--- src/rtl/x_capture_pkg.sv ---
// Shared types and constants for the capture sequencer.
// Consumed by x_capture_sequencer and x_capture_buf.
package x_capture_pkg;

    typedef enum logic [2:0] {
        ST_IDLE    = 3'd0,
        ST_CAPTURE = 3'd1,
        ST_HEADER  = 3'd2,
        ST_DATA    = 3'd3,
        ST_CHECK   = 3'd4
    } capture_sm_t;

    localparam logic [7:0] DEFAULT_HEADER = 8'hA5;

    // Counter width for a given range, never below one bit.
    function automatic int cnt_width(input int range);
        return (range > 1) ? $clog2(range) : 1;
    endfunction

endpackage

--- src/rtl/x_capture_buf.sv ---
// Capture buffer: p_samples x p_length registers, one write port and a
// combinational byte-wide read port addressed by (sample, byte).
module x_capture_buf
    import x_capture_pkg::*;
#(
    parameter int p_length  = 32,
    parameter int p_samples = 4,
    parameter int SW        = cnt_width(p_samples),
    parameter int BW        = cnt_width(p_length / 8)
) (
    input  logic                i_clk,
    input  logic                i_nrst,
    input  logic                i_wr_en,
    input  logic [SW-1:0]       i_wr_addr,
    input  logic [p_length-1:0] i_wr_data,
    input  logic [SW-1:0]       i_rd_sample,
    input  logic [BW-1:0]       i_rd_byte,
    output logic [7:0]          o_rd_byte
);

    localparam int NB = p_length / 8;

    logic [p_length-1:0] r_mem [p_samples];

    always_ff @(posedge i_clk or negedge i_nrst) begin
        if (!i_nrst) begin
            for (int s = 0; s < p_samples; s++) r_mem[s] <= '0;
        end else if (i_wr_en) begin
            for (int s = 0; s < p_samples; s++)
                if (i_wr_addr == SW'(s)) r_mem[s] <= i_wr_data;
        end
    end

    // Mux over constant indices so non-power-of-two depths never index out of range.
    always_comb begin
        o_rd_byte = 8'h00;
        for (int s = 0; s < p_samples; s++)
            for (int b = 0; b < NB; b++)
                if (i_rd_sample == SW'(s) && i_rd_byte == BW'(b))
                    o_rd_byte = r_mem[s][b*8 +: 8];
    end

endmodule

--- src/rtl/x_capture_sequencer.sv ---
// Burst capture of the delay line, streamed as header + data bytes to UART TX.
// Optional trailing XOR checksum byte when X_CAPTURE_CHECKSUM_EN is defined.
//
// state   | meaning
// IDLE    | waiting for i_trig
// CAPTURE | writing one i_data snapshot per cycle into the buffer
// HEADER  | offering p_header
// DATA    | offering buffered bytes, LSB byte first, sample 0 first
// CHECK   | offering XOR of all data bytes (checksum build only)
module x_capture_sequencer
    import x_capture_pkg::*;
#(
    parameter int         p_length  = 32,
    parameter int         p_samples = 4,
    parameter logic [7:0] p_header  = DEFAULT_HEADER
) (
    input  logic                i_clk,
    input  logic                i_nrst,
    input  logic [p_length-1:0] i_data,
    input  logic                i_trig,
    input  logic                i_tx_ready,
    output logic                o_tx_valid,
    output logic [7:0]          o_tx_data,
    output logic                o_busy,
    output logic                o_overrun
);

    localparam int NB = p_length / 8;
    localparam int SW = cnt_width(p_samples);
    localparam int BW = cnt_width(NB);

    capture_sm_t   r_state, w_state_nxt;
    logic [SW-1:0] r_sample_cnt;   // capture write address, then DATA read sample
    logic [BW-1:0] r_byte_idx;
    logic          r_overrun;
    logic [7:0]    w_rd_byte;
    logic          w_last_sample;
    logic          w_last_byte;
    logic          w_xfer;

`ifdef X_CAPTURE_CHECKSUM_EN
    logic [7:0]    r_csum;
`endif

    x_capture_buf #(
        .p_length  (p_length),
        .p_samples (p_samples),
        .SW        (SW),
        .BW        (BW)
    ) u_buf (
        .i_clk       (i_clk),
        .i_nrst      (i_nrst),
        .i_wr_en     (r_state == ST_CAPTURE),
        .i_wr_addr   (r_sample_cnt),
        .i_wr_data   (i_data),
        .i_rd_sample (r_sample_cnt),
        .i_rd_byte   (r_byte_idx),
        .o_rd_byte   (w_rd_byte)
    );

    assign w_last_sample = (r_sample_cnt == SW'(p_samples - 1));
    assign w_last_byte   = (r_byte_idx == BW'(NB - 1));
    assign w_xfer        = o_tx_valid & i_tx_ready;
    assign o_busy        = (r_state != ST_IDLE);
    assign o_overrun     = r_overrun;

    always_ff @(posedge i_clk or negedge i_nrst) begin
        if (!i_nrst) r_state <= ST_IDLE;
        else         r_state <= w_state_nxt;
    end

    always_comb begin
        w_state_nxt = r_state;
        o_tx_valid  = 1'b0;
        o_tx_data   = 8'h00;
        case (r_state)
            ST_IDLE: begin
                if (i_trig) w_state_nxt = ST_CAPTURE;
            end
            ST_CAPTURE: begin
                if (w_last_sample) w_state_nxt = ST_HEADER;
            end
            ST_HEADER: begin
                o_tx_valid = 1'b1;
                o_tx_data  = p_header;
                if (i_tx_ready) w_state_nxt = ST_DATA;
            end
            ST_DATA: begin
                o_tx_valid = 1'b1;
                o_tx_data  = w_rd_byte;
                if (i_tx_ready && w_last_sample && w_last_byte)
`ifdef X_CAPTURE_CHECKSUM_EN
                    w_state_nxt = ST_CHECK;
`else
                    w_state_nxt = ST_IDLE;
`endif
            end
`ifdef X_CAPTURE_CHECKSUM_EN
            ST_CHECK: begin
                o_tx_valid = 1'b1;
                o_tx_data  = r_csum;
                if (i_tx_ready) w_state_nxt = ST_IDLE;
            end
`endif
            default: w_state_nxt = ST_IDLE;
        endcase
    end

    always_ff @(posedge i_clk or negedge i_nrst) begin
        if (!i_nrst) begin
            r_sample_cnt <= '0;
            r_byte_idx   <= '0;
        end else begin
            case (r_state)
                ST_IDLE:    if (i_trig) r_sample_cnt <= '0;
                ST_CAPTURE: r_sample_cnt <= w_last_sample ? '0 : r_sample_cnt + SW'(1);
                ST_HEADER: begin
                    if (w_xfer) begin
                        r_sample_cnt <= '0;
                        r_byte_idx   <= '0;
                    end
                end
                ST_DATA: begin
                    if (w_xfer) begin
                        if (w_last_byte) begin
                            r_byte_idx   <= '0;
                            r_sample_cnt <= w_last_sample ? '0 : r_sample_cnt + SW'(1);
                        end else begin
                            r_byte_idx   <= r_byte_idx + BW'(1);
                        end
                    end
                end
                default: ;
            endcase
        end
    end

    // Sticky until the next trigger that IDLE actually accepts.
    always_ff @(posedge i_clk or negedge i_nrst) begin
        if (!i_nrst)                           r_overrun <= 1'b0;
        else if (i_trig && r_state == ST_IDLE) r_overrun <= 1'b0;
        else if (i_trig)                       r_overrun <= 1'b1;
    end

`ifdef X_CAPTURE_CHECKSUM_EN
    always_ff @(posedge i_clk or negedge i_nrst) begin
        if (!i_nrst)                             r_csum <= 8'h00;
        else if (w_xfer && r_state == ST_HEADER) r_csum <= 8'h00;
        else if (w_xfer && r_state == ST_DATA)   r_csum <= r_csum ^ w_rd_byte;
    end
`endif

endmodule
--- config.mk ---
export PLATFORM = ihp-sg13g2
export DESIGN_NAME = x_capture_sequencer
export DESIGN_NICKNAME = d
export VERILOG_FILES = /design/src/rtl/x_capture_pkg.sv /design/src/rtl/x_capture_buf.sv /design/src/rtl/x_capture_sequencer.sv
export SDC_FILE = /design/constraint.sdc
export NUM_CORES = 1
export LEC_CHECK = 0
export ABC_AREA = 1
export BUFFER_PORTS_ARGS = -buffer_cell sg13g2_buf_2
export CAP_MARGIN = 5
export CORE_UTILIZATION = 30
export CTS_CLUSTER_DIAMETER = 60
export CTS_CLUSTER_SIZE = 4
export DETAILED_ROUTE_END_ITERATION = 8
export SYNTH_ARGS = -nofsm -noshare
export SYNTH_HDL_FRONTEND = slang
export SYNTH_HIERARCHICAL = 1
export SYNTH_SLANG_ARGS = --single-unit
--- constraint.sdc ---
create_clock -name i_clk -period 1 [get_ports i_clk]
set_input_delay 0.05 -clock i_clk [delete_from_list [all_inputs] [get_ports i_clk]]
set_output_delay 0.05 -clock i_clk [all_outputs]
set_load 0.02 [all_outputs]
== Word level (Yosys, flattened, before mapping) ==
Index checks and enable logic that the tools add are counted.

* Reductions and logical operators: 34
* Add/sub/neg operators: 2
* Mux-type cells: 34
* Eq/ne operators: 16
* Bitwise operators: 1

{| class="wikitable"
|+ Operator list
! operator !! number
|-
| 8-bit 2-to-1 mux || 16
|-
| 1-bit logical AND || 19
|-
| 8-bit case mux with 2 select lines || 1
|-
| 2-bit 2-to-1 mux || 7
|-
| 2-bit inequality test, second input constant || 7
|-
| 3-bit 2-to-1 mux || 4
|-
| 3-bit case mux with 4 select lines || 1
|-
| 2-bit equality test, second input constant || 4
|-
| 2-bit case mux with 4 select lines || 1
|-
| 2-bit AND reduction || 4
|-
| 3-bit by 2-bit equality test with 1-bit output, second input constant || 2
|-
| 5-bit AND reduction || 1
|-
| 2-bit by 1-bit adder with 2-bit output, second input constant || 2
|-
| 2-bit by 1-bit equality test with 1-bit output, second input constant || 2
|-
| 2-bit logical NOT || 2
|-
| 2-bit case mux with 2 select lines || 1
|-
| 4-bit AND reduction || 1
|-
| 2-bit nonzero test || 2
|-
| 4-bit nonzero test || 1
|-
| 3-bit by 1-bit equality test with 1-bit output, second input constant || 1
|-
| 3-bit logical NOT || 1
|-
| 1-bit 2-to-1 mux || 3
|-
| 3-bit AND reduction || 1
|-
| 3-bit nonzero test || 1
|-
| 2 further kinds || 2
|}

* Logic and storage cells: 95
* Bits of input ports: 36
* Register bits after elaboration: 136

== Longest topological paths before layout ==
Gate-level depths: netlist (run 1).

* Depth in word-level cells: 19
* Depth in mapped cells: 10
* Mapped depth without buffers: 10

== Hierarchy ==
The synthesis (run 1) kept the hierarchy.

{| class="wikitable"
|+ Modules (own cells, without submodules)
! module !! instances !! area each (um^2) !! sequential area each (um^2) !! cells each
|-
| x_capture_buf || 1 || 11,760.9 || 6,270.6 || 787
|-
| x_capture_sequencer || 1 || 782.0 || 342.9 || 58
|}

== Least setup slack after synthesis (run 1) ==
No wires, ideal clock.

* Path kind: register to output
* Start: register r_sample_cnt[0]
* End: output o_tx_data[5]
* Data required time: 0.950 ns
* Stages on the path, launching flop included: 10
* Data arrival time: 1.100 ns
* Path buffers: 1
* Slack: -0.150 ns
* Cell sequence: dfrbpq_1 > nand2_2 > buf_8 > nor3_1 > nor2_1 > nand2_2 > nor2_2 > nand2_2 > inv_1 > a21oi_1

* Cells in the longest elaborated chain, start to end: 19
* Elaborated cells on any way between the ends: 37

{| class="wikitable"
|+ Ends and longest elaborated chain
! item !! RTL line !! text
|-
| from (decl) || x_capture_sequencer.sv:33 || <nowiki>logic [SW-1:0] r_sample_cnt;</nowiki>
|-
| from (signal assigned) || x_capture_sequencer.sv:116 || <nowiki>ST_CAPTURE: r_sample_cnt <= w_last_sample ? '0 : r_sample_cnt + SW'(1);</nowiki>
|-
| from (signal assigned) || x_capture_sequencer.sv:127 || <nowiki>r_sample_cnt <= w_last_sample ? '0 : r_sample_cnt + SW'(1);</nowiki>
|-
| 2-bit logical NOT || x_capture_buf.sv:39 || <nowiki>if (i_rd_sample == SW'(s) && i_rd_byte == BW'(b))</nowiki>
|-
| 1-bit logical AND || x_capture_buf.sv:39 ||
|-
| 8-bit 2-to-1 mux (15 in a row) || x_capture_buf.sv:39 ||
|-
| 8-bit 2-to-1 mux * || x_capture_buf.sv:39 ||
|-
| named net w_rd_byte[5] || x_capture_sequencer.sv:36 || <nowiki>logic [7:0] w_rd_byte;</nowiki>
|-
| 8-bit case mux with 2 select lines * || x_capture_sequencer.sv:76 || <nowiki>case (r_state)</nowiki>
|-
| to (decl) || x_capture_sequencer.sv:23 || <nowiki>output logic [7:0] o_tx_data,</nowiki>
|}

The timed path passes the listed nets; every way through them passes the cells marked *.

== Final worst setup path (run 1) ==
* Start: register r_sample_cnt[1]
* End: output o_tx_data[5]

The elaborated chain is that of the path after synthesis.

==> results.py, run 1 <==
metrics = {
    "timing": {
        "fin_setup_tns_ns": -16.32,
        "finalClockSkew_ns": 0.0110,
        "finalSetupViolations": 130,
        "fmax_ghz": 0.640,
        "worst_slew_pin_slew_ns": 0.211,
        "period_minus_slack_ns": 1.56,
        "maxSlewViolCount": 0,
        "min_period_over_period": 1.56,
        "worst_slack_ns": -0.562,
        "finalHoldViolCount": 0,
        "drv_fanout": 1,
        "rsz0062_at_grt": "yes",
        "slew_headroom": 0.916,
    },
    "min_path": {
        "min-delay-path-class": "in -> reg",
        "holdPathEnd": "o_overrun",
        "min_from": "i_trig",
        "hold_depth": 3,
    },
    "yosys": {
        "synth_compound_gate_area_share": 0.100,
        "yosys-top-cells-count": "nand2_1, dfrbpq_1, o21ai_1",
        "avgSynthCellArea_um2": 14.8,
        "ys_types": 20,
        "synth.mux.area_fraction": 0,
        "ys_warn_count": 4,
        "synth_most_common_cell": "nand2_1",
        "synth_area_um2": 12500,
        "synth.largest_area_cell": "dfrbpq_1",
        "synth_top_area_frac": 0.527,
        "synth_comb_area_leader": "simple AND/OR/NAND/NOR gates",
        "synth_top_flop_cell": "dfrbpq_1",
        "yosys.area_share.simple": 0.288,
        "syn-instance-count": 845,
        "synth_xor_area_frac": 0,
        "synth_fp_nets": 881,
        "seq_area_frac_synth": 0.527,
        "synth.area.top_cells": "dfrbpq_1, nand2_1, o21ai_1",
        "synth-seq-cells": 135,
    },
    "global_route": {
        "grt_pass1_vias": 6616,
        "antenna_found_initial": 0,
        "gr-total-overflow": 0,
        "grt_max_degree": 17,
        "grt_pass1_wl_um": 45200,
        "gr-usage-all-layers": 0.0691,
    },
    "drt": {
        "route.metal4.wl_um": 1200,
        "drt-metal2-wl_um": 14700,
        "avgViaCountPerCell": 5.77,
        "drc": 0,
        "wl_um": 29700,
        "route.metal3.wl_um": 13800,
        "ant_nets": 0,
        "firstDrtPassIters": 4,
        "routedWlPerCell_um": 26.7,
        "vias": 6437,
        "drt_iter0_drc": 357,
    },
    "run_status": {
        "status": "finished with violations",
        "failed_checks": "fanout limit, setup timing",
    },
    "cells_and_area": {
        "area_growth_pct": 38.3,
        "fin_nets": 1145,
        "n_antenna_cell": 0,
        "layout.cells.non_filler": 1115,
        "drive_above_1_share": 0.298,
    },
    "placed_design": {
        "dp_hpwl_um": 22800,
        "placed_cells": 996,
        "dp_slack_ns": -0.256,
        "gp_congestion": 0.495,
        "port_buffers": 46,
    },
    "power_and_ir_drop": {
        "peakVddDrop_mv": 26.6,
        "internal_power_mw": 20.4,
        "p_leak_nw": 1620,
        "p_seq_frac": 0.435,
        "clkPwrFrac": 0.242,
        "pwr-share-comb": 0.323,
        "switching_power_mw": 7.56,
        "powerDensity_nw_per_um2": 1610,
        "p_total_mw": 28.0,
        "power.switching_fraction": 0.270,
    },
    "critical_path": {
        "crit_start": "r_sample_cnt[1]",
        "cp_data_required_time_ns": 0.95,
        "reg2reg_slack_ns": -0.18,
        "regToRegEndpoint": "u_buf/r_mem[7]",
        "critPathArrivalTime_ns": 1.51,
        "end_kind": "output pin",
        "start_kind": "register",
        "reg2reg_depth": 8,
        "critical_path_class": "reg -> out",
        "reg2reg_from": "r_sample_cnt[0]",
        "path_max_fanout": 6,
    },
    "clock_network": {
        "cts_num_sinks": 135,
        "clock_path_buffers": 3,
        "clock_latency_ns": 0.38,
        "ctsRootBufferMaster": "buf_8",
        "htree_levels": 5,
        "clkSlewWorstSetupHoldPaths_ns": 0.03,
        "numCtsBuffers": 49,
        "cts_tree": "built",
    },
    "floorplan": {
        "fp-row-count": 53,
        "chipHeight_um": 239,
        "start_util": 0.307,
        "die_area_um2": 57300,
        "die_x_um": 239,
        "io_pins": 47,
        "n_tap_cell": 0,
        "coreArea_um2": 40900,
    },
    "flow_run": {
        "maxCapViolCount": 0,
    },
}
## power groups by stage
stage	Clock [mW]	Sequential (mW)	Combinational, mW
final	6.79	12.2	9.04
after detailed placement	0	12.2	7.79
after global placement	0	12.2	7.67
after global routing	7.09	12.4	9.86
after CTS	6.83	12.2	8.50
after floorplan	0	11.8	4.91
## cells by family after synthesis
logic type,Yosys count
and+or+nand+nor,433
DFF,135
buffers and inverters,139
AOI/OAI and AO/OA,138
## layout by cell type, fill, tap and decap left out, types with 29 or more instances in the layout
cell,count
nand2_1,165
o21ai_1,130
dfrbpq_1,130
inv_1,100
buf_8,82
buf_2,71
buf_1,65
nor2_1,61
nor2b_1,50
nand2_2,38
nor3_1,37
dlygate4sd3_1,35
nor2b_2,29
## repair_timing
action	CTS	global route
hold buffers	35	0
setup endpoints to repair	131	138
endpoints found under the hold margin	133	0
pin swaps	5	32
setup buffers	9	18
resized for setup	52	49
## registers in the layout, indices dropped and copies added, names as in the netlist
| register | cells |
|---|---|
| r_sample_cnt | 2 |
| r_byte_idx | 2 |
| u_buf/r_mem | 128 |
| r_state | 2 |
| o_overrun | 1 |
## worst max path at each step
stage | endpoint | slack (ns) | cells after the start
finish | o_tx_data[5] | -0.56 | 12
CTS | o_tx_data[4] | -0.58 | 11
global route | o_tx_data[5] | -0.68 | 12
detailed placement | o_tx_data[5] | -0.26 | 11
global placement | o_tx_data[5] | -0.21 | 11
floorplan | u_buf/r_mem[64] | 0.004 | 8
## routing by layer
| layer | track usage | vias up | part of all wire |
|---|---|---|---|
| Metal3 | 0.116 | 162 | 0.46 |
| Metal4 | 0.00168 | 2 | 0.040 |
| Metal5 | 0 | - | 0.00017 |
| Metal1 | - | 3298 | - |
| Metal2 | 0.163 | 2975 | 0.50 |
## per-stage QoR
stage               hold slack [ns]   util  area, um^2
floorplan                     0.126      -       12600
global placement              0.209  0.352       14400
global route                  0.160  0.425       17400
CTS                           0.167  0.413       16900
detailed placement            0.214  0.352       14400
finish                        0.194  0.425       17400
## critical path, cell delays in order (launching register included)
cell and delay (ns):
dfrbpq_2 0.23, inv_4 0.05, nor2_2 0.12, nand2_2 0.13, buf_8 0.11, nor2b_2 0.07
nor2_2 0.05, nand2_2 0.03, nor2_2 0.04, nand2_2 0.03, inv_2 0.03, a21oi_2 0.11
buf_8 0.11
## final cells by class
type / instances / area, um^2
repair buffers: 248 / 3410
fillers: 2483 / 23500
multi-input cells: 571 / 5160
inverters: 104 / 611
clock inverters: 7 / 38.1
clock buffers: 50 / 1510
flip-flops and latches: 135 / 6620
Note: power is estimated with default switching activity, not from simulation.
==> run 2: changes to the inputs <==
--- a/config.mk
+++ b/config.mk
@@ -12,6 +12,7 @@
 export CTS_CLUSTER_DIAMETER = 60
 export CTS_CLUSTER_SIZE = 4
 export DETAILED_ROUTE_END_ITERATION = 8
+export PLACE_DENSITY = 0.56
 export SYNTH_ARGS = -nofsm -noshare
 export SYNTH_HDL_FRONTEND = slang
 export SYNTH_HIERARCHICAL = 1
==> run 2 against run 1 <==
Effect of this change:
- the run still ends with fanout limit, setup timing unresolved
- flip-flop and latch count did not move
- sequential power barely moved
- non-clock buffer count decreased by 13
- wire length fell by 1.1%
- global-route usage about the same
- clock-buffer cell count is the same
- clock skew shrank 0.00057 ns
- critical path depth did not move
- largest cell class unchanged
==> results.py, run 2 (synthesized netlist as in run 1, its figures left out) <==
metrics = {
    "run_status": {
        "status": "finished with violations",
        "failed_checks": "fanout limit, setup timing",
    },
    "cells_and_area": {
        "layout.cells.non_filler": 1102,
        "area_growth_pct": 35.9,
        "drive_above_1_share": 0.279,
        "final_common_cell": "nand2_1",
        "final_util": 0.417,
        "largest_reg_flops": 128,
        "largest-register": "u_buf/r_mem",
        "n_antenna_cell": 0,
        "fin_nets": 1132,
        "final_cell_mix": "nand2_1, o21ai_1, dfrbpq_1, inv_1, buf_2",
    },
    "timing": {
        "min_period_over_period": 1.55,
        "drv_fanout": 1,
        "worst_slew_pin_slew_ns": 0.219,
        "finalClockSkew_ns": 0.0105,
        "slew_headroom": 0.913,
        "maxSlewViolCount": 0,
        "rsz0062_at_grt": "yes",
        "finalSetupViolations": 113,
        "finalHoldViolCount": 0,
        "fmax_ghz": 0.643,
        "period_minus_slack_ns": 1.55,
        "worst_slack_ns": -0.555,
    },
    "floorplan": {
        "fp-row-count": 53,
        "die_x_um": 239,
        "die_area_um2": 57300,
        "n_tap_cell": 0,
        "io_pins": 47,
        "coreArea_um2": 40900,
        "chipHeight_um": 239,
        "start_util": 0.307,
    },
    "drt": {
        "vias": 6299,
        "firstDrtPassIters": 5,
        "wl_um": 29400,
        "routedWlPerCell_um": 26.7,
        "avgViaCountPerCell": 5.72,
        "ant_nets": 0,
        "drt_iter0_drc": 287,
        "drc": 0,
    },
    "critical_path": {
        "start_kind": "register",
        "crit_chain": "nor2_2 > buf_1 > nand2_2 > buf_8 > nor2b_2 > nor2_2 > nand2_1 > nor2_1 > nand2_2 > inv_2 > a21oi_2 > buf_8",
        "worst-path-buf-inv": 4,
        "crit_start": "r_sample_cnt[0]",
        "reg2reg_from": "r_sample_cnt[1]",
        "critPathArrivalTime_ns": 1.50,
        "critical_path_class": "reg -> out",
        "end_kind": "output pin",
        "cp_data_required_time_ns": 0.95,
        "cpPeakStageDelay_ns": 0.23,
        "reg2reg_slack_ns": -0.08,
        "crit_family": "simple AND/OR/NAND/NOR gates",
        "path_max_fanout": 6,
        "cp_slowest_cell": "dfrbpq_2",
    },
    "clock_network": {
        "clock_path_buffers": 3,
        "clock_latency_ns": 0.38,
        "ctsRootBufferMaster": "buf_8",
        "cts_num_sinks": 135,
        "htree_levels": 5,
        "numCtsBuffers": 49,
        "clkSlewWorstSetupHoldPaths_ns": 0.03,
        "cts_tree": "built",
    },
    "global_route": {
        "antenna_found_initial": 0,
        "gr-total-overflow": 0,
        "grtUsagemetal4": 0,
        "gr-usage-all-layers": 0.0695,
        "top_usage_layer": "Metal2",
        "metal3_usage": 0.118,
        "grt_pass1_vias": 6676,
        "grt_max_degree": 17,
        "grt_util_metal2": 0.164,
        "grt_pass1_wl_um": 45000,
    },
    "placed_design": {
        "dp_slack_ns": -0.213,
        "placed_cells": 997,
        "dp_hpwl_um": 22800,
        "gp_congestion": 0.470,
        "port_buffers": 46,
    },
    "power_and_ir_drop": {
        "peakVddDrop_mv": 56.4,
        "powerDensity_nw_per_um2": 1620,
        "p_leak_nw": 1620,
    },
    "min_path": {
        "min-delay-path-class": "in -> async",
    },
    "flow_run": {
        "maxCapViolCount": 0,
    },
}
==> run 2: cell types whose count changed in the layout (fill, tap and decap cells not counted), moves of 2 or more <==
cell | before | now
nor2_2 | 28 | 24
buf_8 | 82 | 71
nor3_2 | 19 | 9
nor3_1 | 37 | 47
nor2_1 | 61 | 65
nor2b_1 | 50 | 53
buf_16 | 21 | 23
nor2b_2 | 29 | 26
buf_1 | 65 | 61
==> run 2: worst register-to-register path, stage by stage (launching register included) <==
cell and delay [ns]:
dfrbpq_2 0.24, buf_1 0.11, buf_8 0.08, nand3_1 0.08
buf_4 0.10, buf_8 0.09, buf_8 0.09, buf_16 0.08
o21ai_1 0.09
==> run 2: stage by stage <==
| step | total power [mW] | setup TNS [ns] | cell area, um^2 | hold WS [ns] |
|---|---|---|---|---|
| global route | 29.1 | -18.13 | 17000 | 0.0409 |
| global placement | 19.8 | -8.94 | 14300 | 0.212 |
| detailed placement | 19.9 | -10.66 | 14300 | 0.217 |
| finish | 27.7 | -7.53 | 17000 | 0.0486 |
| CTS | 27.4 | -8.33 | 16800 | 0.0484 |
| floorplan | 16.7 | 0 | 12600 | 0.126 |
==> run 2: cell type report <==
cell class | instances | area, um^2
Clock buffer | 50 | 1510
Timing Repair Buffer | 235 | 3210
Clock inverter | 7 | 38.1
Multi-Input combinational cell | 571 | 5050
Sequential cell | 135 | 6620
Inverter | 104 | 617
Fill cell | 2523 | 23800
==> run 2: worst paths after layout <==
| check | cells past startpoint | endpoint |
|---|---|---|
| worst min register to register | 2 | u_buf/r_mem[87] |
| worst max register to register | 8 | u_buf/r_mem[43] |
| min in group i_clk | 3 | o_overrun |
| worst max-delay path | 12 | o_tx_data[2] |
| worst min-delay path | 2 | u_buf/r_mem[54] |
| max in group asynchronous | 3 | u_buf/r_mem[60] |
==> run 2: power by group <==
group / switching, mW / internal, mW / total, mW
sequential: 1.09 / 11.1 / 12.1
combinational: 4.29 / 4.44 / 8.72
clock: 2.05 / 4.77 / 6.82
==> run 2: metal layers <==
layer / routed length, um / vias up
Metal1: - / 3285
Metal2: 14800 / 2908
Metal3: 13700 / 104
Metal4: 861 / 2
Metal5: 24 / -
==> run 2: timing repair <==
| item | in CTS | in global routing |
|---|---|---|
| resized for setup | 45 | 39 |
| setup endpoints to repair | 133 | 139 |
| setup buffers | 6 | 9 |
| hold buffers | 34 | 0 |
| endpoints found under the hold margin | 133 | 0 |
| pin swaps | 10 | 7 |
==> run 3: changes to the inputs <==
--- a/config.mk
+++ b/config.mk
@@ -17,3 +17,4 @@
 export SYNTH_HDL_FRONTEND = slang
 export SYNTH_HIERARCHICAL = 1
 export SYNTH_SLANG_ARGS = --single-unit
+export TNS_END_PERCENT = 30
==> run 3 against run 2 <==
Effect of this change:
- the run still ends with fanout limit, setup timing unresolved
- critical path depth decreased by 1
- utilization decreased by 0.19 points
- maximum frequency decreased by 0.44%
- global-route usage unchanged
- final area decreased by 0.45%
- via count unchanged
- combinational power decreased by 1%
- critical path type unchanged
- highest routed layer is now Metal4
==> results.py, run 3 (synthesized netlist as in run 1, its figures left out) <==
metrics = {
    "run_status": {
        "status": "finished with violations",
        "failed_checks": "fanout limit, setup timing",
    },
    "cells_and_area": {
        "largest-register": "u_buf/r_mem",
        "multiInputGateArea_um2": 5040,
        "final_util": 0.415,
        "fillers": 2531,
        "largest_reg_flops": 128,
        "finalInstanceArea_um2": 17000,
        "register_area_um2": 6620,
        "fin_nets": 1130,
        "final_cell_mix": "nand2_1, dfrbpq_1, o21ai_1, inv_1, buf_8",
        "area_growth_pct": 35.3,
        "layout.cells.non_filler": 1100,
        "n_antenna_cell": 0,
        "final_common_cell": "nand2_1",
        "drive_above_1_share": 0.269,
    },
    "min_path": {
        "min-delay-path-class": "in -> async",
    },
    "global_route": {
        "gr-total-overflow": 0,
        "gr-usage-all-layers": 0.0695,
        "grt_pass1_vias": 6679,
        "grt_pass1_wl_um": 45000,
        "grt_max_degree": 17,
        "antenna_found_initial": 0,
    },
    "power_and_ir_drop": {
        "p_total_mw": 27.6,
        "switching_power_mw": 7.39,
        "clkPwrFrac": 0.248,
        "pwr-share-comb": 0.312,
        "powerDensity_nw_per_um2": 1620,
        "power.switching_fraction": 0.268,
        "peakVddDrop_mv": 56.8,
        "p_leak_nw": 1630,
        "internal_power_mw": 20.2,
        "p_seq_frac": 0.440,
    },
    "clock_network": {
        "htree_levels": 5,
        "clock_latency_ns": 0.38,
        "clkSlewWorstSetupHoldPaths_ns": 0.03,
        "numCtsBuffers": 49,
        "cts_num_sinks": 135,
        "cts_tree": "built",
        "ctsRootBufferMaster": "buf_8",
        "clock_path_buffers": 3,
    },
    "floorplan": {
        "coreArea_um2": 40900,
        "fp-row-count": 53,
        "chipHeight_um": 239,
        "io_pins": 47,
        "die_x_um": 239,
        "n_tap_cell": 0,
        "die_area_um2": 57300,
        "start_util": 0.307,
    },
    "timing": {
        "fmax_ghz": 0.640,
        "min_period_over_period": 1.56,
        "finalSetupViolations": 87,
        "period_minus_slack_ns": 1.56,
        "worst_slew_pin_slew_ns": 0.219,
        "maxSlewViolCount": 0,
        "finalHoldViolCount": 0,
        "holdWs_ns": 0.0476,
        "drv_fanout": 1,
        "slew_headroom": 0.913,
        "rsz0062_at_grt": "yes",
        "finalClockSkew_ns": 0.0112,
        "worst_slack_ns": -0.562,
        "fin_setup_tns_ns": -7.00,
    },
    "placed_design": {
        "port_buffers": 46,
        "placed_area_um2": 14300,
        "dp_hpwl_um": 22800,
        "dp_slack_ns": -0.213,
        "gp_congestion": 0.470,
        "placed_cells": 997,
    },
    "drt": {
        "avgViaCountPerCell": 5.73,
        "firstDrtPassIters": 5,
        "routedWlPerCell_um": 26.7,
        "drt_iter0_drc": 305,
        "wl_um": 29400,
        "vias": 6299,
        "drc": 0,
        "ant_nets": 0,
    },
    "critical_path": {
        "critical_path_class": "reg -> out",
        "start_kind": "register",
        "cp_data_required_time_ns": 0.95,
        "end_kind": "output pin",
        "crit_family": "simple AND/OR/NAND/NOR gates",
        "critPathArrivalTime_ns": 1.51,
        "cp_common_cell": "nand2_2",
        "worst-path-buf-inv": 3,
        "path_max_fanout": 6,
        "crit_chain": "nor2_2 > buf_1 > nand2_2 > buf_2 > nor2b_2 > nor2_1 > nand2_2 > nor2_2 > nand2_2 > nor2b_2 > buf_8",
        "cpPeakStageDelay_ns": 0.23,
        "cp_slowest_cell": "dfrbpq_2",
    },
    "flow_run": {
        "maxCapViolCount": 0,
    },
}
[run 3: final cells by class]
| class | count | area share |
|---|---|---|
| flip-flops and latches | 135 | 0.390 |
| multi-input cells | 571 | 0.297 |
| repair buffers | 233 | 0.186 |
| clock buffers | 50 | 0.0890 |
| inverters | 104 | 0.0362 |
| clock inverters | 7 | 0.00224 |
[run 3: layer usage]
metal   vias up  global-route usage  routed length (um)
Metal5        -                   0                   0
Metal4        0                   0                 808
Metal3      107               0.118               13800
Metal2     2909               0.164               14800
Metal1     3283                   -                   -
[run 3: worst paths after layout]
path,start,endpoint,slack [ns],cells after the start
min,i_nrst,u_buf/r_mem[102],0.05,2
max in group asynchronous,i_nrst,u_buf/r_mem[60],0.68,3
max reg2reg,r_sample_cnt[0],u_buf/r_mem[43],-0.09,9
min in group i_clk,i_trig,o_overrun,0.19,3
min reg2reg,u_buf/r_mem[58],u_buf/r_mem[58],0.28,2
max,r_sample_cnt[1],o_tx_data[1],-0.56,11
[run 3: worst register-to-register path: cells and delay by family, from the launching register on]
kind / cells / stage delay, ns
flip-flops: 1 / 0.23
buffers and inverters: 7 / 0.57
AO/OA/AOI/OAI: 1 / 0.09
AND/OR/NAND/NOR: 1 / 0.07
[run 3: timing repair]
item,4_1_cts,5_1_grt
endpoints found under the hold margin,133,0
setup buffers,6,7
gates resized for setup,43,28
hold buffers,34,0
pin swaps,10,2
endpoints found under the setup margin,133,136
[run 3: power by group through the flow]
stage                     logic [mW]  clock network, mW  registers (mW)
after global placement          7.64                  0            12.2
after floorplan                 4.91                  0            11.8
final                           8.59               6.83            12.1
after global routing            9.43               7.14            12.4
after detailed placement        7.73                  0            12.2
after CTS                       8.40               6.85            12.2
